**src/rtl/mtc_ptcalc_scheduler.sv**
```systemverilog
// mtc_ptcalc_scheduler: assigns shared pT-calc blocks to sector-logic candidates
// each bunch crossing. It tracks block occupancy until done or timeout, and counts
// candidates dropped because every block was busy.
module mtc_ptcalc_scheduler #(
    parameter int unsigned N_SLC          = 3,
    parameter int unsigned N_PTCALC       = 3,
    parameter int unsigned CH_W           = 2,
    parameter int unsigned IDX_W          = 2,
    parameter int unsigned PTCALC_TIMEOUT = 64,
    parameter int unsigned CNT_W          = 16
) (
    input  logic                      clock,
    input  logic                      rst,
    input  logic [N_SLC-1:0]          slc_valid_i,
    input  logic [N_PTCALC-1:0]       ptcalc_done_i,
    output logic [N_SLC-1:0]          slc_out_valid_o,
    output logic [N_SLC*CH_W-1:0]     slc_process_ch_o,
    output logic [N_SLC-1:0]          slc_busy_o,
    output logic [N_PTCALC-1:0]       ptcalc_start_o,
    output logic [N_PTCALC*IDX_W-1:0] ptcalc_src_o,
    output logic [N_PTCALC-1:0]       ptcalc_inuse_o,
    output logic [N_PTCALC-1:0]       timeout_o,
    output logic [CNT_W-1:0]          busy_cnt_o
);

    localparam int unsigned TMR_W = $clog2(PTCALC_TIMEOUT + 1);
    localparam int unsigned SUM_W = CNT_W + 1;

    // Sequential state
    logic [N_PTCALC-1:0] r_inuse;
    logic [TMR_W-1:0]    r_tmr [N_PTCALC];
    logic [CH_W-1:0]     r_rr_ptr;

    // Allocation results
    logic [N_PTCALC-1:0]       w_free;
    logic [N_PTCALC-1:0]       w_grant;
    logic [N_SLC*CH_W-1:0]     w_ch;
    logic [N_SLC-1:0]          w_busy;
    logic [N_PTCALC*IDX_W-1:0] w_src;
    logic                      w_any;
    logic                      w_found;
    logic [CH_W-1:0]           w_k;
    logic [CH_W-1:0]           w_last;
    logic [CH_W-1:0]           w_rr_nxt;
    logic [SUM_W-1:0]          w_sum;
    logic [CNT_W-1:0]          w_cnt_nxt;

    assign ptcalc_inuse_o = r_inuse;

    // Block index reached by stepping 'off' places up from 'base', wrapping at N_PTCALC
    function automatic logic [CH_W-1:0] wrap_idx(input logic [CH_W-1:0] base,
                                                 input int unsigned off);
        int unsigned s;
        s = 32'(base) + off;
        if (s >= N_PTCALC) s = s - N_PTCALC;
        return CH_W'(s);
    endfunction

    // Priority walk over candidates, round-robin search over the free blocks
    always_comb begin : alloc
        w_free  = ~r_inuse;
        w_grant = '0;
        w_ch    = '0;
        w_busy  = '0;
        w_src   = '0;
        w_any   = 1'b0;
        w_found = 1'b0;
        w_k     = '0;
        w_last  = '0;
        for (int unsigned i = 0; i < N_SLC; i++) begin
            w_found = 1'b0;
            if (slc_valid_i[i]) begin
                for (int unsigned j = 0; j < N_PTCALC; j++) begin
                    w_k = wrap_idx(r_rr_ptr, j);
                    if (!w_found && w_free[w_k]) begin
                        w_found                        = 1'b1;
                        w_free[w_k]                    = 1'b0;
                        w_grant[w_k]                   = 1'b1;
                        w_ch[i*CH_W +: CH_W]           = w_k;
                        w_src[32'(w_k)*IDX_W +: IDX_W] = IDX_W'(i);
                        w_last                         = w_k;
                        w_any                          = 1'b1;
                    end
                end
                if (!w_found) w_busy[i] = 1'b1;
            end
        end
    end

    // Pointer moves past the last block granted this cycle
    always_comb begin : rr_next
        w_rr_nxt = r_rr_ptr;
        if (w_any) begin
            if (w_last == CH_W'(N_PTCALC - 1)) w_rr_nxt = '0;
            else                               w_rr_nxt = w_last + CH_W'(1);
        end
    end

    // Saturating accumulation of busy candidates
    always_comb begin : busy_sum
        w_sum = {1'b0, busy_cnt_o};
        for (int unsigned i = 0; i < N_SLC; i++) begin
            w_sum = w_sum + SUM_W'(w_busy[i]);
        end
        w_cnt_nxt = w_sum[CNT_W] ? '1 : w_sum[CNT_W-1:0];
    end

    // Registered candidate-side and start outputs, pointer and counter
    always_ff @(posedge clock) begin
        if (rst) begin
            slc_out_valid_o  <= '0;
            slc_process_ch_o <= '0;
            slc_busy_o       <= '0;
            ptcalc_start_o   <= '0;
            ptcalc_src_o     <= '0;
            busy_cnt_o       <= '0;
            r_rr_ptr         <= '0;
        end else begin
            slc_out_valid_o  <= slc_valid_i;
            slc_process_ch_o <= w_ch;
            slc_busy_o       <= w_busy;
            ptcalc_start_o   <= w_grant;
            ptcalc_src_o     <= w_src;
            busy_cnt_o       <= w_cnt_nxt;
            r_rr_ptr         <= w_rr_nxt;
        end
    end

    // Per-block occupancy: set on grant, cleared by done (preferred) or by timeout
    always_ff @(posedge clock) begin
        if (rst) begin
            r_inuse   <= '0;
            timeout_o <= '0;
            for (int unsigned k = 0; k < N_PTCALC; k++) r_tmr[k] <= '0;
        end else begin
            timeout_o <= '0;
            for (int unsigned k = 0; k < N_PTCALC; k++) begin
                if (w_grant[k]) begin
                    r_inuse[k] <= 1'b1;
                    r_tmr[k]   <= '0;
                end else if (r_inuse[k]) begin
                    if (ptcalc_done_i[k]) begin
                        r_inuse[k] <= 1'b0;
                        r_tmr[k]   <= '0;
                    end else if (r_tmr[k] == TMR_W'(PTCALC_TIMEOUT - 1)) begin
                        r_inuse[k]   <= 1'b0;
                        r_tmr[k]     <= '0;
                        timeout_o[k] <= 1'b1;
                    end else begin
                        r_tmr[k] <= r_tmr[k] + TMR_W'(1);
                    end
                end
            end
        end
    end

endmodule

```
**config.mk**
```make
export PLATFORM = asap7
export DESIGN_NAME = mtc_ptcalc_scheduler
export DESIGN_NICKNAME = d
export VERILOG_FILES = /design/src/rtl/mtc_ptcalc_scheduler.sv
export SDC_FILE = /design/constraint.sdc
export NUM_CORES = 1
export LEC_CHECK = 0
export BUFFER_PORTS_ARGS = -buffer_cell BUFx3_ASAP7_75t_R
export CORE_MARGIN = 2.5
export CORE_UTILIZATION = 30
export CORNER = WC
export DETAILED_ROUTE_END_ITERATION = 8
export SYNTH_ARGS = -nofsm -noshare
export SYNTH_HDL_FRONTEND = slang
export SYNTH_SLANG_ARGS = --single-unit
```
**constraint.sdc**
```tcl
# times in ps, capacitances in fF
create_clock -name clock -period 1600 [get_ports clock]
set_clock_uncertainty 10 [all_clocks]
set_input_delay 240 -clock clock [delete_from_list [all_inputs] [get_ports clock]]
set_output_delay 240 -clock clock [all_outputs]
set_load 1 [all_outputs]
```
==> metrics.md <==
| Metric | Value |
|---|---|
| Status | `finished, final reports clean` |
| Number of global-route vias before repair | `3683` |
| Simple-Gate Fraction of Synth Area | `0.240` |
| Syn Inst Count | `458` |
| Clk root buf | `BUFx4` |
| Share of the synthesized area in the top cell type | `0.338` |
| Starting DRC count in detailed routing | `119` |
| Cell Area, Synth | `56.9 µm²` |
| Filler Cell Count | `853` |
| Worst slew pin tran | `255 ps` |
| CTS sink cnt | `66` |
| Hold Path Origin | `r_tmr[1][4]` |
| Main combinational cell family by area after synthesis | `compound AO/OA/AOI/OAI gates` |
| PostCTS Resize Cnt | `0` |
| WL final | `1160 µm` |
| Grt ovf | `0` |
| CTS buffer count | `9` |
| Die height | `18.8 µm` |
| Worst Setup Start Kind | `primary input` |
| Final min period | `1310 ps` |
| Slowest stage delay, CP | `103 ps` |
| Worst-Skew Late Latency | `91 ps` |
| Synth top area cells | `DFFHQNx1 34%, AOI21x1 5.5%, INVx1 5.2%` |
| Tcrit/Tclk final | `0.818` |
| Crit-path slowest cell | `FAx1` |
| H-tree levels | `3` |
| Syn nets | `468` |
| GP Congestion | `0.552` |
| Die width | `18.8 µm` |
| Total negative setup slack | `0 ps` |
| CTS clk-pin slew, worst paths | `32 ps` |
| Maxcap violations | `0` |
| Via density | `6.64` |
| # hold bufs at CTS | `0` |
| Hold Violations, Final | `0` |
| CTS tree | `built` |
| # diodes | `0` |
| Post-synth top flop | `DFFHQNx1` |
| Avg WL per Cell | `1.93 µm` |
| Initial core utilization | `0.307` |
| DR vias | `3977` |
| Reg-to-reg setup timing slack | `300 ps` |
| Area share of fa/ha/maj cells after synthesis | `0.0164` |
| Layout cell share with drive strength beyond 1 | `0.359` |
| Setup-failing EPs final | `0` |
| Post-CTS setup buffer count | `0` |
| Worst slack, placed | `202 ps` |
| First-pass GRT wire length | `1820 µm` |
| Worst-path fanout max | `20` |
| Cell depth of the worst hold path | `1` |
| Pwr dens | `2610 nW/µm²` |
| Worst-path cell chain | `BUFx3, INVx2, OA211x2, OA31x2, AO32x1, NAND2x1, AND4x1, FAx1, OR3x1, FAx1, INVx1, OR3x1, OR4x1, OR2x2, OR3x1, OR2x2, OR2x2, OR3x2, AOI21x1` |
| Async SR Flop Fraction | `0` |
| Seq/Total Area, Yosys | `0.338` |
| Final Net Count | `504` |
| Die area | `353 µm²` |
| Syn Area/Cell | `0.124 µm²` |
| Largest net degree at the start of global routing | `27` |
| Post-DP HPWL | `876 µm` |
| # DRC | `0` |
| Drt first pass iters | `4` |
| Maximum vdd drop | `0.000584 V` |
| Area grow syn2layout | `11.6%` |
| Reg2reg end | `busy_cnt_o[5]` |
| Worst Hold End | `r_tmr[1][4]` |
| Final Slew Violations | `0` |
| Synth area leader | `DFFHQNx1` |
| Max clock buf depth | `2` |
| Sum of buffers and inverters on the critical path | `3` |
| Distinct cells, synth | `47` |
| Core Rows | `50` |
| ANT nets after route | `0` |
| Worst endpoint required time | `1653 ps` |
| FF+latch area | `19.2 µm²` |
| Achievable frequency | `764 MHz` |
| Number of synthesized register bits | `66` |
| Critical path depth | `19` |
| Core Area | `185 µm²` |
| Setup repair after global routing missed its margin | `no` |
| Boundary Pins | `51` |
| Area occupied by multi-input gates | `31.7 µm²` |
| XOR/XNOR Fraction of Synth Area | `0.0369` |
| Number of buffers added on ports | `50` |
| Post-route setup slack | `290 ps` |
| Crit-path leading delay family | `simple AND/OR/NAND/NOR gates` |
| GRT Util Overall | `0.0400` |
| R2r startpoint | `r_rr_ptr[1]` |
| Leakage | `822 nW` |
| Relative slew slack | `0.204` |
| YS warnings | `1` |
| R2r worst-path depth | `18` |
| Crit. End Element | `flop` |
| Crit Path Class | `primary input to flop` |
| Compound-Gate Fraction of Synth Area | `0.262` |
| CP Data Arrival Time | `1363 ps` |
| Hold WC Path Type | `flop to flop` |
-- per-stage QoR --
stage	power, mW	hold slack, ps	utilization	instance area, µm²	instances
floorplan	0.131	68.3	-	56.9	458
global placement	0.141	69.8	0.334	61.9	583
detailed placement	0.141	71.4	0.334	61.9	583
CTS	0.167	71.7	0.343	63.5	599
global route	0.173	75.3	0.343	63.5	599
finish	0.166	70.9	0.343	63.5	599
-- cell usage in the layout (no fill, tap or decap), types with 3 or more instances in the layout --
cell,netlist,layout
OR3x1,24,24
DFFHQNx1,66,66
INVx2,6,6
AO31x2,4,4
AO21x1,24,24
NOR2x1,18,18
AOI21x1,27,27
AND2x2,27,27
AO32x1,6,6
AND4x1,11,11
BUFx4,0,9
OA211x2,9,9
OR2x2,13,13
OR4x1,6,6
OA21x2,19,19
OR5x1,3,3
OAI21x1,12,12
NAND3x1,4,4
INVx1,68,68
AND3x1,18,18
MAJx2,4,4
AO221x1,6,6
XNOR2x2,10,10
BUFx3,8,51
NAND2x1,18,18
BUFx2,16,5
-- synth_stat cells (3+ instances only) --
cell type,count
INVx1,68
DFFHQNx1,66
AND2x2,27
AOI21x1,27
AO21x1,24
OR3x1,24
OA21x2,19
AND3x1,18
NAND2x1,18
NOR2x1,18
BUFx2,16
OR2x2,13
OAI21x1,12
AND4x1,11
XNOR2x2,10
OA211x2,9
BUFx3,8
AO221x1,6
AO32x1,6
INVx2,6
OR4x1,6
AO31x2,4
MAJx2,4
NAND3x1,4
BUFx6f,3
OR5x1,3
-- layer usage --
metal / GRT usage / routed length (µm)
M4: 0.0131 / 86
M3: 0.0786 / 559
M5: 0.0150 / 52
M2: 0.0878 / 458
M7: 0 / 0
M6: 0 / 0
-- worst register-to-register path: cells and delay by family (launching register included) --
family	cells	stage delay, ps
DFF	1	164
buffers and inverters	2	130
and+or+nand+nor	10	596
adders and majority gates	2	165
AOI/OAI and AO/OA	4	211
-- cell type report --
class / instances / area share
Multi-Input combinational cell: 289 / 0.498
Clock buffer: 15 / 0.0248
Inverter: 75 / 0.0546
Clock inverter: 1 / 0.00115
Timing Repair Buffer: 53 / 0.0725
Tap cell: 100 / 0.0459
Sequential cell: 66 / 0.303
-- worst max-delay path by stage --
stage	from	endpoint	slack, ps
floorplan	slc_valid_i[1]	busy_cnt_o[1]	346
CTS	slc_valid_i[0]	busy_cnt_o[1]	299
global placement	slc_valid_i[0]	busy_cnt_o[0]	222
detailed placement	slc_valid_i[0]	busy_cnt_o[1]	202
finish	slc_valid_i[0]	busy_cnt_o[0]	290
global route	slc_valid_i[0]	busy_cnt_o[1]	261
-- flip-flops by register name, summed over array words and instances (netlist names) --
name and count:
r_tmr 21, busy_cnt_o 16, ptcalc_src_o 6, slc_process_ch_o 6, ptcalc_inuse_o 3, ptcalc_start_o 3
slc_busy_o 3, slc_out_valid_o 3, timeout_o 3, r_rr_ptr 2
-- report_power, final --
group / internal (mW) / switching [mW]
clock: 0.0133 / 0.0131
combinational: 0.0409 / 0.0447
sequential: 0.0472 / 0.00589
-- kinds of logic (layout without fill, tap and decap cells) --
group | count (synthesis) | after routing
fa+ha+maj | 6 | 6
buf+inv | 103 | 144
compound gates | 123 | 123
xor+xnor | 13 | 13
flops | 66 | 66
simple gates | 147 | 147
Note: power is estimated with default switching activity, not from simulation.
